## src/rtl/rename_pkg.sv

```systemverilog
// rename_pkg
//   Shared sizing constants and the retire-queue entry layout for the
//   rename/retire unit. Imported by rename_retire_unit and retire_map.
package rename_pkg;

  localparam int unsigned ARCH_REG_BITS = 5;   // 32 architectural registers
  localparam int unsigned PHYS_REG_BITS = 6;   // 64 physical registers
  localparam int unsigned ROB_DEPTH     = 16;  // retire queue entries, power of two
  localparam int unsigned TAG_BITS      = $clog2(ROB_DEPTH);

  typedef struct packed {
    logic                     has_dest;
    logic [ARCH_REG_BITS-1:0] dest_arch;
    logic [PHYS_REG_BITS-1:0] new_phys;
    logic [PHYS_REG_BITS-1:0] old_phys;
    logic                     done;
    logic                     occupied;
  } retire_entry_t;

endpackage

```

## src/rtl/retire_map.sv

```systemverilog
// retire_map
//   Committed (architectural) register map: arch reg -> phys reg.
//   Resets to the identity mapping. One synchronous write port, one
//   combinational read port. Arch reg 0 is hard-wired to phys reg 0.
// Ports:
//   clk, reset          clock, async active-high reset
//   wr_en/wr_arch/wr_phys  write port (applied on rising edge)
//   rd_arch/rd_phys     combinational read port
module retire_map
  import rename_pkg::*;
#(
  parameter int unsigned ARCH_REG_BITS = rename_pkg::ARCH_REG_BITS,
  parameter int unsigned PHYS_REG_BITS = rename_pkg::PHYS_REG_BITS
) (
  input  logic                     clk,
  input  logic                     reset,
  input  logic                     wr_en,
  input  logic [ARCH_REG_BITS-1:0] wr_arch,
  input  logic [PHYS_REG_BITS-1:0] wr_phys,
  input  logic [ARCH_REG_BITS-1:0] rd_arch,
  output logic [PHYS_REG_BITS-1:0] rd_phys
);

  localparam int unsigned NUM_ARCH = 2 ** ARCH_REG_BITS;

  logic [PHYS_REG_BITS-1:0] map_q [NUM_ARCH];

  always_ff @(posedge clk or posedge reset) begin
    if (reset) begin
      for (int unsigned i = 0; i < NUM_ARCH; i++) begin
        map_q[i] <= PHYS_REG_BITS'(i);
      end
    end else if (wr_en && (wr_arch != '0)) begin
      map_q[wr_arch] <= wr_phys;
    end
  end

  assign rd_phys = map_q[rd_arch];

endmodule

```

## src/rtl/rename_retire_unit.sv

```systemverilog
// rename_retire_unit
//   In-order retire queue for renamed instructions. Rename allocates
//   entries at the tail, execution marks them done by tag in any order,
//   and the head retires one done entry per cycle, updating the committed
//   map and returning the previous physical mapping to the free list.
// Ports:
//   alloc_*     allocation handshake from rename (alloc_ready/alloc_tag out)
//   complete_*  completion report from execution
//   commit_*    registered pulse describing each retired mapping
//   free_*      registered pulse returning the old phys reg
//   rd_arch_reg/rd_committed_phys  committed-map read port
//   rob_count/rob_empty  occupancy status
module rename_retire_unit
  import rename_pkg::*;
#(
  parameter int unsigned ARCH_REG_BITS = rename_pkg::ARCH_REG_BITS,
  parameter int unsigned PHYS_REG_BITS = rename_pkg::PHYS_REG_BITS,
  parameter int unsigned ROB_DEPTH     = rename_pkg::ROB_DEPTH,
  localparam int unsigned TAG_BITS     = $clog2(ROB_DEPTH)
) (
  input  logic                     clk,
  input  logic                     reset,
  input  logic                     alloc_valid,
  input  logic                     alloc_has_dest,
  input  logic [ARCH_REG_BITS-1:0] alloc_dest_arch_reg,
  input  logic [PHYS_REG_BITS-1:0] alloc_new_phys_reg,
  input  logic [PHYS_REG_BITS-1:0] alloc_old_phys_reg,
  output logic                     alloc_ready,
  output logic [TAG_BITS-1:0]      alloc_tag,
  input  logic                     complete_valid,
  input  logic [TAG_BITS-1:0]      complete_tag,
  output logic                     commit_valid,
  output logic                     commit_has_dest,
  output logic [ARCH_REG_BITS-1:0] commit_arch_reg,
  output logic [PHYS_REG_BITS-1:0] commit_phys_reg,
  output logic                     free_valid,
  output logic [PHYS_REG_BITS-1:0] free_phys_reg,
  input  logic [ARCH_REG_BITS-1:0] rd_arch_reg,
  output logic [PHYS_REG_BITS-1:0] rd_committed_phys,
  output logic [TAG_BITS:0]        rob_count,
  output logic                     rob_empty
);

  retire_entry_t       rob_q [ROB_DEPTH];
  logic [TAG_BITS-1:0] head_q;
  logic [TAG_BITS-1:0] tail_q;
  logic [TAG_BITS:0]   count_q;

  retire_entry_t head_entry;
  logic          full;
  logic          do_alloc;
  logic          do_retire;
  logic          map_wr_en;

  always_comb begin
    head_entry = rob_q[head_q];
    full       = (count_q == (TAG_BITS+1)'(ROB_DEPTH));
    do_alloc   = alloc_valid && !full;
    do_retire  = head_entry.occupied && head_entry.done;
    map_wr_en  = do_retire && head_entry.has_dest;
  end

  assign alloc_ready = !full;
  assign alloc_tag   = tail_q;
  assign rob_count   = count_q;
  assign rob_empty   = (count_q == '0);

  // Write order matters: completion, then retire clear, then allocation.
  // Alloc and retire never hit the same slot (that would need a full
  // queue), and a late completion on the retiring head is overridden by
  // the clear.
  always_ff @(posedge clk or posedge reset) begin
    if (reset) begin
      for (int unsigned i = 0; i < ROB_DEPTH; i++) begin
        rob_q[i] <= '0;
      end
      head_q          <= '0;
      tail_q          <= '0;
      count_q         <= '0;
      commit_valid    <= 1'b0;
      commit_has_dest <= 1'b0;
      commit_arch_reg <= '0;
      commit_phys_reg <= '0;
      free_valid      <= 1'b0;
      free_phys_reg   <= '0;
    end else begin
      if (complete_valid && rob_q[complete_tag].occupied) begin
        rob_q[complete_tag].done <= 1'b1;
      end

      if (do_retire) begin
        rob_q[head_q] <= '0;
        head_q        <= head_q + 1'b1;
      end

      if (do_alloc) begin
        rob_q[tail_q] <= '{has_dest:  alloc_has_dest,
                           dest_arch: alloc_dest_arch_reg,
                           new_phys:  alloc_new_phys_reg,
                           old_phys:  alloc_old_phys_reg,
                           done:      1'b0,
                           occupied:  1'b1};
        tail_q        <= tail_q + 1'b1;
      end

      if (do_alloc && !do_retire) begin
        count_q <= count_q + 1'b1;
      end else if (do_retire && !do_alloc) begin
        count_q <= count_q - 1'b1;
      end

      commit_valid    <= do_retire;
      commit_has_dest <= map_wr_en;
      commit_arch_reg <= do_retire ? head_entry.dest_arch : '0;
      commit_phys_reg <= do_retire ? head_entry.new_phys  : '0;
      free_valid      <= map_wr_en;
      free_phys_reg   <= map_wr_en ? head_entry.old_phys  : '0;
    end
  end

  retire_map #(
    .ARCH_REG_BITS(ARCH_REG_BITS),
    .PHYS_REG_BITS(PHYS_REG_BITS)
  ) u_retire_map (
    .clk     (clk),
    .reset   (reset),
    .wr_en   (map_wr_en),
    .wr_arch (head_entry.dest_arch),
    .wr_phys (head_entry.new_phys),
    .rd_arch (rd_arch_reg),
    .rd_phys (rd_committed_phys)
  );

endmodule

```

## config.mk

```make
export PLATFORM = asap7
export DESIGN_NAME = rename_retire_unit
export DESIGN_NICKNAME = d
export VERILOG_FILES = /design/src/rtl/rename_pkg.sv /design/src/rtl/retire_map.sv /design/src/rtl/rename_retire_unit.sv
export SDC_FILE = /design/constraint.sdc
export NUM_CORES = 1
export LEC_CHECK = 0
export BUFFER_PORTS_ARGS = -buffer_cell BUFx2_ASAP7_75t_R
export CAP_MARGIN = 20
export CORE_ASPECT_RATIO = 2
export CORE_UTILIZATION = 60
export CORNER = BC
export DETAILED_ROUTE_END_ITERATION = 10
export PLACE_DENSITY = 0.79
export SLEW_MARGIN = 20
export SYNTH_ARGS = -nofsm -noshare
export SYNTH_HDL_FRONTEND = slang
export SYNTH_SLANG_ARGS = --single-unit
```

## constraint.sdc

```tcl
# times in ps, capacitances in fF
create_clock -name clk -period 3380 [get_ports clk]
set_input_delay 676 -clock clk [delete_from_list [all_inputs] [get_ports clk]]
set_output_delay 676 -clock clk [all_outputs]
set_load 2 [all_outputs]
```

==> metrics.cfg, run 1 <==
[detailed_routing]
wl_per_cell_um = 2.96
via_per_inst = 8.59
num_vias = 30700
drc = 0
antenna_left = 0
drt_iter0_drc = 1190
wl_um = 10600
drtPass1Iterations = 4

[worst_setup_path]
cp_cell_sequence = BUFx2 -> BUFx3 -> OA211x2 -> OR3x1 -> AO21x1 -> OA211x2 -> AO21x1 -> BUFx2
cp_max_fo = 73
slowest_delay_ps = 62
endpoint_kind = primary output
slowest_stage = BUFx3
start_kind = primary input
arrival_ps = 961
crit_required_ps = 2704
critPathKind = in -> out

[floorplan]
core.rowCount = 139
start_util = 0.607
dieArea_um2 = 833
dieHeight_um = 39.8
core_region_area_um2 = 707
pin_count = 68
die_w_um = 20.9

[cts]
clk_latency_ps = 78
cts-resized-gates = 0
cts_tree = built
clk_pin_slew_ps = 16
postCtsSetupRepairBufs = 0
root_buffer = BUFx8
cts_hold_buffers = 0
cts_buffer_depth = 3
htreeDepth = 1
cts_buffers = 24
cts.sinks = 538

[synth]
yosysMostFrequentCell = DFFASRHQNx1
synth_top_flop_cell = DFFASRHQNx1
ys_top_cells_by_count = 538 x DFFASRHQNx1, 402 x INVx1, 247 x AO32x1
yosys_warnings = 1
synthTopCellsByArea = DFFASRHQNx1 47%, AO32x1 6.7%, OA211x2 5.6%, AOI21x1 5.1%, NAND2x1 4.9%
synthArstFlopShare = 1.00
synth.distinct_cells = 43
synth_top_area_share = 0.475
syn_area_um2 = 429
yosys.area.top_type = DFFASRHQNx1
ys_seq_area_frac = 0.475
synth_cells = 2918
synth-seq-cells = 538
syn_area_per_cell_um2 = 0.147

[worst_hold_path]
hold_class = reg -> reg

[cells_and_area]
top_register = rob_q
areaGrowthSynthToFinish_pct = 6.04
reg_top3 = rob_q (320), u_retire_map.map_q (186)
largest_reg_flops = 320
nets = 3317
antenna_cells = 0
final_area_um2 = 455
drive_above_1_share = 0.163
fin_util = 0.644

[global_routing]
grt_pass1_wl_um = 15800
grt_overflow = 0
grt_pass1_vias = 28000
grt_use_total = 0.150
grt_start_max_net_pins = 134

[place]
io_buffer_count = 67
dpl-instance-area_um2 = 444
hpwl_um = 6700
place.gp.congestion = 0.606
dp_slack_ps = 1699

[sta]
fin_setup_tns_ps = 0
hold_ws_ps = 39.2
finalWorstSetupSlack_ps = 1743
fin_crit_sh = 0.484
hold_violations = 0
slew_headroom = 0.117
rsz0062_at_grt = false
tightest_slew_ps = 282
period_needed_ps = 1637
finalMaxSlewViolations = 0
finClkSkew_ps = 11.0
fmax_mhz = 611
setup_violations = 0

[pwr]
pwr-share-comb = 0.532
powerDensity_nw_per_um2 = 2650
p_sw_frac = 0.465
p_leak_nw = 199
vdd_ir_drop_max_mv = 0.990
seqPwrFrac = 0.340
p_sw_mw = 0.561
internal_power_mw = 0.647
pwr-share-clk = 0.128

[run]
drv_cap = 0

[outcome]
outcome = finished clean

## per-stage QoR
stage | instances | total power, mW
finish | 3579 | 1.21
global placement | 3528 | 1.03
global route | 3579 | 1.24
CTS | 3574 | 1.19
floorplan | 3455 | 1.02
detailed placement | 3532 | 1.04
## path summary, 6_finish.rpt
path                       depth (start not counted)                   start                 endpoint  slack (ps)
min in group asynchronous                          2                   reset               rob_q[248]         610
hold reg to reg                                    1  u_retire_map.map_q[60]   u_retire_map.map_q[60]          39
setup / recovery                                   8          rd_arch_reg[1]     rd_committed_phys[1]        1743
hold / removal                                     1  u_retire_map.map_q[60]   u_retire_map.map_q[60]          39
max in group asynchronous                          5                   reset  u_retire_map.map_q[111]        2469
setup reg to reg                                  11               head_q[3]   u_retire_map.map_q[23]        2716
## cell type report
class | count | area, um2
clock buffers | 30 | 8.27
clock inverters | 12 | 1.57
fillers | 3518 | 252
inverters | 403 | 17.7
multi-input cells | 1678 | 182
flip-flops and latches | 538 | 204
well taps | 278 | 8.11
tie cells | 538 | 23.5
repair buffers | 102 | 10.0
## layer usage
layer	vias to the layer above	wire, um	global-route usage
M1	10500	-	-
M2	17300	2640	0.284
M3	2594	6310	0.376
M4	248	1170	0.0179
M5	0	482	0.0445
M6	0	0	0
M7	-	0	0
## power by group through the flow
stage	Clock [mW]	Sequential (mW)	Combinational, mW
after global placement	0	0.414	0.618
after floorplan	0	0.412	0.606
after detailed placement	0	0.416	0.628
after global routing	0.160	0.414	0.662
after CTS	0.155	0.410	0.630
final	0.155	0.411	0.643
## cells in the final DEF (no fill, tap or decap), types with 10 or more instances in the layout
cell / count
NAND3x2: 29
BUFx16f: 27
OR2x2: 12
BUFx2: 70
NAND2x1: 242
OA211x2: 205
OR3x1: 106
AO32x1: 247
AND3x1: 66
INVx1: 401
AOI21x1: 186
NOR2x1: 27
DFFASRHQNx1: 538
OR4x1: 26
BUFx3: 18
AO22x1: 56
OAI21x1: 20
AND2x2: 86
AND4x1: 189
OA21x2: 31
TIEHIx1: 538
XNOR2x2: 10
AO21x1: 96
## cells by family (layout without fill, tap and decap cells)
family | after synthesis | count (layout) | share of synthesized area
other | 1 | 538 | 0.000102
adders and majority gates | 2 | 2 | 0.000781
DFF | 538 | 538 | 0.475
buffers and inverters | 701 | 547 | 0.101
AOI/OAI and AO/OA | 863 | 863 | 0.232
and+or+nand+nor | 803 | 803 | 0.188
xor gates and xnor gates | 10 | 10 | 0.00373
## critical path: cells and delay by family
| family | cells | cell delay (ps) |
|---|---|---|
| simple gates | 1 | 21 |
| buf+inv | 3 | 114 |
| compound gates | 4 | 119 |
No activity file was read; power rests on OpenSTA's default activity.
==> run 2: changes to the inputs <==
- clock period: 3380 -> 1540 ps (I/O delays scaled with it)
==> run 2 against run 1 <==
Register-to-register slack lost 1800 ps. Critical path type unchanged. Sequential share of layout area increased by 0.073 points. Cell area shrank 0.16%. Highest routed layer is now M6. Critical path depth is 2 higher. Sequential power grew 120%. Global-route usage hardly changed. Hold slack better by 0.15 ps. Largest power group unchanged. Critical endpoint is now rd_committed_phys[3]. Non-clock buffer count unchanged. First-iteration DRC count is 19% lower. Total power increased by 120%. Largest cell class unchanged.
==> metrics.cfg, run 2 (synthesis gave the netlist of run 1 again) <==
[place]
dpl-instance-area_um2 = 443
hpwl_um = 6730
dp_slack_ps = 591
io_buffer_count = 67
place_inst = 3531
place.gp.congestion = 0.588

[worst_hold_path]
hold_class = reg -> reg
worstHoldStart = u_retire_map.map_q[136]
holdPathEnd = u_retire_map.map_q[136]
holdPathStages = 1

[detailed_routing]
dr_wl_m3_um = 6340
num_vias = 30700
wl_um = 10600
wl_m4_um = 1190
drt_iter0_drc = 962
drc = 0
antenna_left = 0
drtPass1Iterations = 5
via_per_inst = 8.58
wl_per_cell_um = 2.96
drt-m2-wl_um = 2580

[cells_and_area]
fin_cells = 3580
drive_above_1_share = 0.163
fin_util = 0.643
antenna_cells = 0
top_register = rob_q
fillCellCount = 3475
nets = 3317
reg_top3 = rob_q (320), u_retire_map.map_q (186)
areaGrowthSynthToFinish_pct = 5.87
largest_reg_flops = 320
final_area_um2 = 455
final_cell_mix = 538 x DFFASRHQNx1, 538 x TIEHIx1, 401 x INVx1

[worst_setup_path]
crit_required_ps = 1232
timing.rr.start = head_q[0]
cp_max_fo = 31
endpoint_kind = primary output
worstReg2RegEnd = u_retire_map.map_q[15]
start_kind = primary input
rrSetupSlack_ps = 930
slowest_delay_ps = 54
arrival_ps = 596
critPathKind = in -> out
slowest_stage = INVx1
worstRegToRegCells = 9
cp_cell_sequence = BUFx2 -> INVx1 -> BUFx10 -> BUFx6f -> OA211x2 -> OR3x1 -> AO21x1 -> OA211x2 -> AO21x1 -> BUFx2

[cts]
cts.sinks = 538
cts_tree = built
cts-resized-gates = 0
htreeDepth = 1
clk_latency_ps = 78
cts_hold_buffers = 0
postCtsSetupRepairBufs = 0
root_buffer = BUFx8
cts_buffer_depth = 3
cts_buffers = 24
clk_pin_slew_ps = 16

[sta]
finalWorstSetupSlack_ps = 636
fin_setup_tns_ps = 0
hold_violations = 0
period_needed_ps = 904
finalMaxSlewViolations = 0
slew_headroom = 0.146
hold_ws_ps = 39.3
tightest_slew_ps = 273
fmax_mhz = 1110
setup_violations = 0
finClkSkew_ps = 9.45
rsz0062_at_grt = false
fin_crit_sh = 0.587

[floorplan]
core.rowCount = 139
dieArea_um2 = 833
die_w_um = 20.9
dieHeight_um = 39.8
start_util = 0.607
core_region_area_um2 = 707
pin_count = 68

[global_routing]
grt_start_max_net_pins = 162
grt_overflow = 0
grt_pass1_vias = 27800
grt_pass1_wl_um = 15700
grt_use_total = 0.150

[pwr]
p_total_mw = 2.65
powerDensity_nw_per_um2 = 5830
p_leak_nw = 198
vdd_ir_drop_max_mv = 2.76

[outcome]
outcome = finished clean

[run]
drv_cap = 0

## run 2: metal layers
layer / track usage / up-vias / share of wire
M6: 0 / 0 / 0.00028
M3: 0.376 / 2618 / 0.60
M2: 0.282 / 17200 / 0.24
M4: 0.0162 / 280 / 0.11
M7: 0 / - / 0
M1: - / 10600 / -
M5: 0.0463 / 5 / 0.046
## run 2: critical path, delay by kind of cell
kind | cells | cell delay [ps]
compound gates | 4 | 84
buf+inv | 5 | 167
simple gates | 1 | 21
## run 2: power breakdown
group          leakage (nW)  internal, mW  switching [mW]
clock network          9.44         0.164           0.184
registers              57.6         0.752           0.150
logic                   131         0.502           0.900
total                   198          1.42            1.23
## run 2: worst max-delay path by stage
stage | start | to | slack (ps) | depth (start not counted)
3_3_place_gp | rd_arch_reg[1] | rd_committed_phys[2] | 595 | 8
4_1_cts | rd_arch_reg[1] | rd_committed_phys[1] | 593 | 8
3_5_place_dp | rd_arch_reg[1] | rd_committed_phys[1] | 591 | 8
6_report | rd_arch_reg[1] | rd_committed_phys[3] | 636 | 10
5_1_grt | rd_arch_reg[1] | rd_committed_phys[3] | 630 | 10
2_1_floorplan | reset | u_retire_map.map_q[0] | 487 | 1
## run 2: cell type report
type	instances	area, um2	share of cell area
Sequential cell	538	204	0.449
Multi-Input combinational cell	1678	182	0.401
Tie cell	538	23.5	0.0518
Inverter	403	17.7	0.0390
Timing Repair Buffer	102	9.35	0.0206
Clock buffer	30	8.57	0.0189
Tap cell	278	8.11	0.0178
Clock inverter	13	1.18	0.00260
==> run 3: changes to the inputs <==
- CORE_UTILIZATION: 60 -> 57
- clock period: 1540 -> 800 ps (I/O delays scaled with it)
==> run 3 against run 2 <==
Sequential cell count unchanged. Cell area up 0.23%. Sequential power up 92%. Combinational power up 95%. Total power up 94%. Sequential share of layout area down 0.10 points. Largest cell class unchanged. Largest power group unchanged.
==> metrics.cfg, run 3 (synthesis gave the netlist of run 1 again) <==
[cells_and_area]
ff_latch_area_um2 = 204
final_area_um2 = 456
multi_input_area_um2 = 182
fillCellCount = 3605
fin_cells = 3593
largest_reg_flops = 320
antenna_cells = 0
fin_util = 0.611
top_register = rob_q
areaGrowthSynthToFinish_pct = 6.11
final_cell_mix = 538 x DFFASRHQNx1, 538 x TIEHIx1, 401 x INVx1
reg_top3 = rob_q (320), u_retire_map.map_q (186)
nets = 3321
drive_above_1_share = 0.164

[floorplan]
pin_count = 68
core.rowCount = 143
start_util = 0.575
die_w_um = 21.4
core_region_area_um2 = 746
dieHeight_um = 40.8
dieArea_um2 = 874

[sta]
finClkSkew_ps = 13.9
slew_headroom = 0.235
fin_setup_tns_ps = 0
rsz0062_at_grt = false
hold_ws_ps = 38.8
finalWorstSetupSlack_ps = 182
tightest_slew_ps = 245
setup_violations = 0
hold_violations = 0
period_needed_ps = 618
finalMaxSlewViolations = 0
fmax_mhz = 1620
fin_crit_sh = 0.773

[worst_setup_path]
slowest_stage = INVx1
crit_required_ps = 640
cp_max_fo = 36
start_kind = primary input
slowest_delay_ps = 82
arrival_ps = 458
endpoint_kind = primary output
cp_cell_sequence = BUFx2 -> INVx1 -> BUFx3 -> OR3x1 -> OA21x2 -> NAND2x1 -> AND3x1 -> AO21x1 -> AO21x1 -> BUFx2
critPathKind = in -> out

[detailed_routing]
drtPass1Iterations = 4
wl_per_cell_um = 2.99
antenna_left = 0
drt_iter0_drc = 995
via_per_inst = 8.60
num_vias = 30900
wl_um = 10700
drc = 0

[place]
dpl-instance-area_um2 = 444
place_inst = 3543
hpwl_um = 6900
dp_slack_ps = 191
place.gp.congestion = 0.635
io_buffer_count = 67

[pwr]
p_leak_nw = 199
seqPwrFrac = 0.337
p_sw_mw = 2.37
powerDensity_nw_per_um2 = 11300
p_sw_frac = 0.462
pwr-share-comb = 0.531
internal_power_mw = 2.77
p_total_mw = 5.14
vdd_ir_drop_max_mv = 4.75
pwr-share-clk = 0.132

[global_routing]
grt_pass1_wl_um = 15900
grt_pass1_vias = 27900
grt_overflow = 0
grt_start_max_net_pins = 203
grt_use_total = 0.144

[cts]
cts_buffer_depth = 3
htreeDepth = 1
cts_hold_buffers = 0
clk_pin_slew_ps = 15
cts-resized-gates = 0
cts.sinks = 538
root_buffer = BUFx8
cts_tree = built
cts_buffers = 24
clk_latency_ps = 81
postCtsSetupRepairBufs = 0

[run]
drv_cap = 0

[outcome]
outcome = finished clean

[worst_hold_path]
hold_class = reg -> reg

-- run 3: worst paths after layout --
path | slack (ps) | startpoint | cells after the start | to
max | 182 | rd_arch_reg[1] | 10 | rd_committed_phys[2]
min reg2reg | 39 | u_retire_map.map_q[3] | 1 | u_retire_map.map_q[3]
max reg2reg | 288 | head_q[1] | 8 | u_retire_map.map_q[10]
min | 39 | u_retire_map.map_q[3] | 1 | u_retire_map.map_q[3]
min in group asynchronous | 88 | reset | 2 | commit_phys_reg[1]
max in group asynchronous | 482 | reset | 5 | rob_q[218]
-- run 3: power groups by stage --
stage	clock network (mW)	logic [mW]	registers, mW
floorplan	0	2.56	1.71
global placement	0	2.60	1.75
detailed placement	0	2.65	1.76
CTS	0.681	2.65	1.73
global route	0.706	2.80	1.75
finish	0.680	2.73	1.73
-- run 3: layer usage --
layer | share of wire | GRT usage | vias up | wire, um
M3 | 0.60 | 0.361 | 2723 | 6390
M2 | 0.25 | 0.268 | 17300 | 2660
M4 | 0.11 | 0.0172 | 282 | 1160
M6 | 0.00028 | 0.0000719 | 4 | 3
M5 | 0.045 | 0.0437 | 6 | 485
M1 | - | - | 10600 | -
M7 | 0.0027 | 0.00341 | - | 29
-- run 3: cell type report --
cell class	instances	area share
clock inverter	8	0.00147
tie	538	0.0516
tap	286	0.0183
inverter	403	0.0390
sequential	538	0.448
multi-input combinational	1678	0.400
clock buffer	36	0.0206
timing repair buffer	106	0.0215
-- run 3: critical path, delay by kind of cell --
family / cells / cell delay (ps)
buffers and inverters: 4 / 191
AND/OR/NAND/NOR: 3 / 53
AO/OA/AOI/OAI: 3 / 42
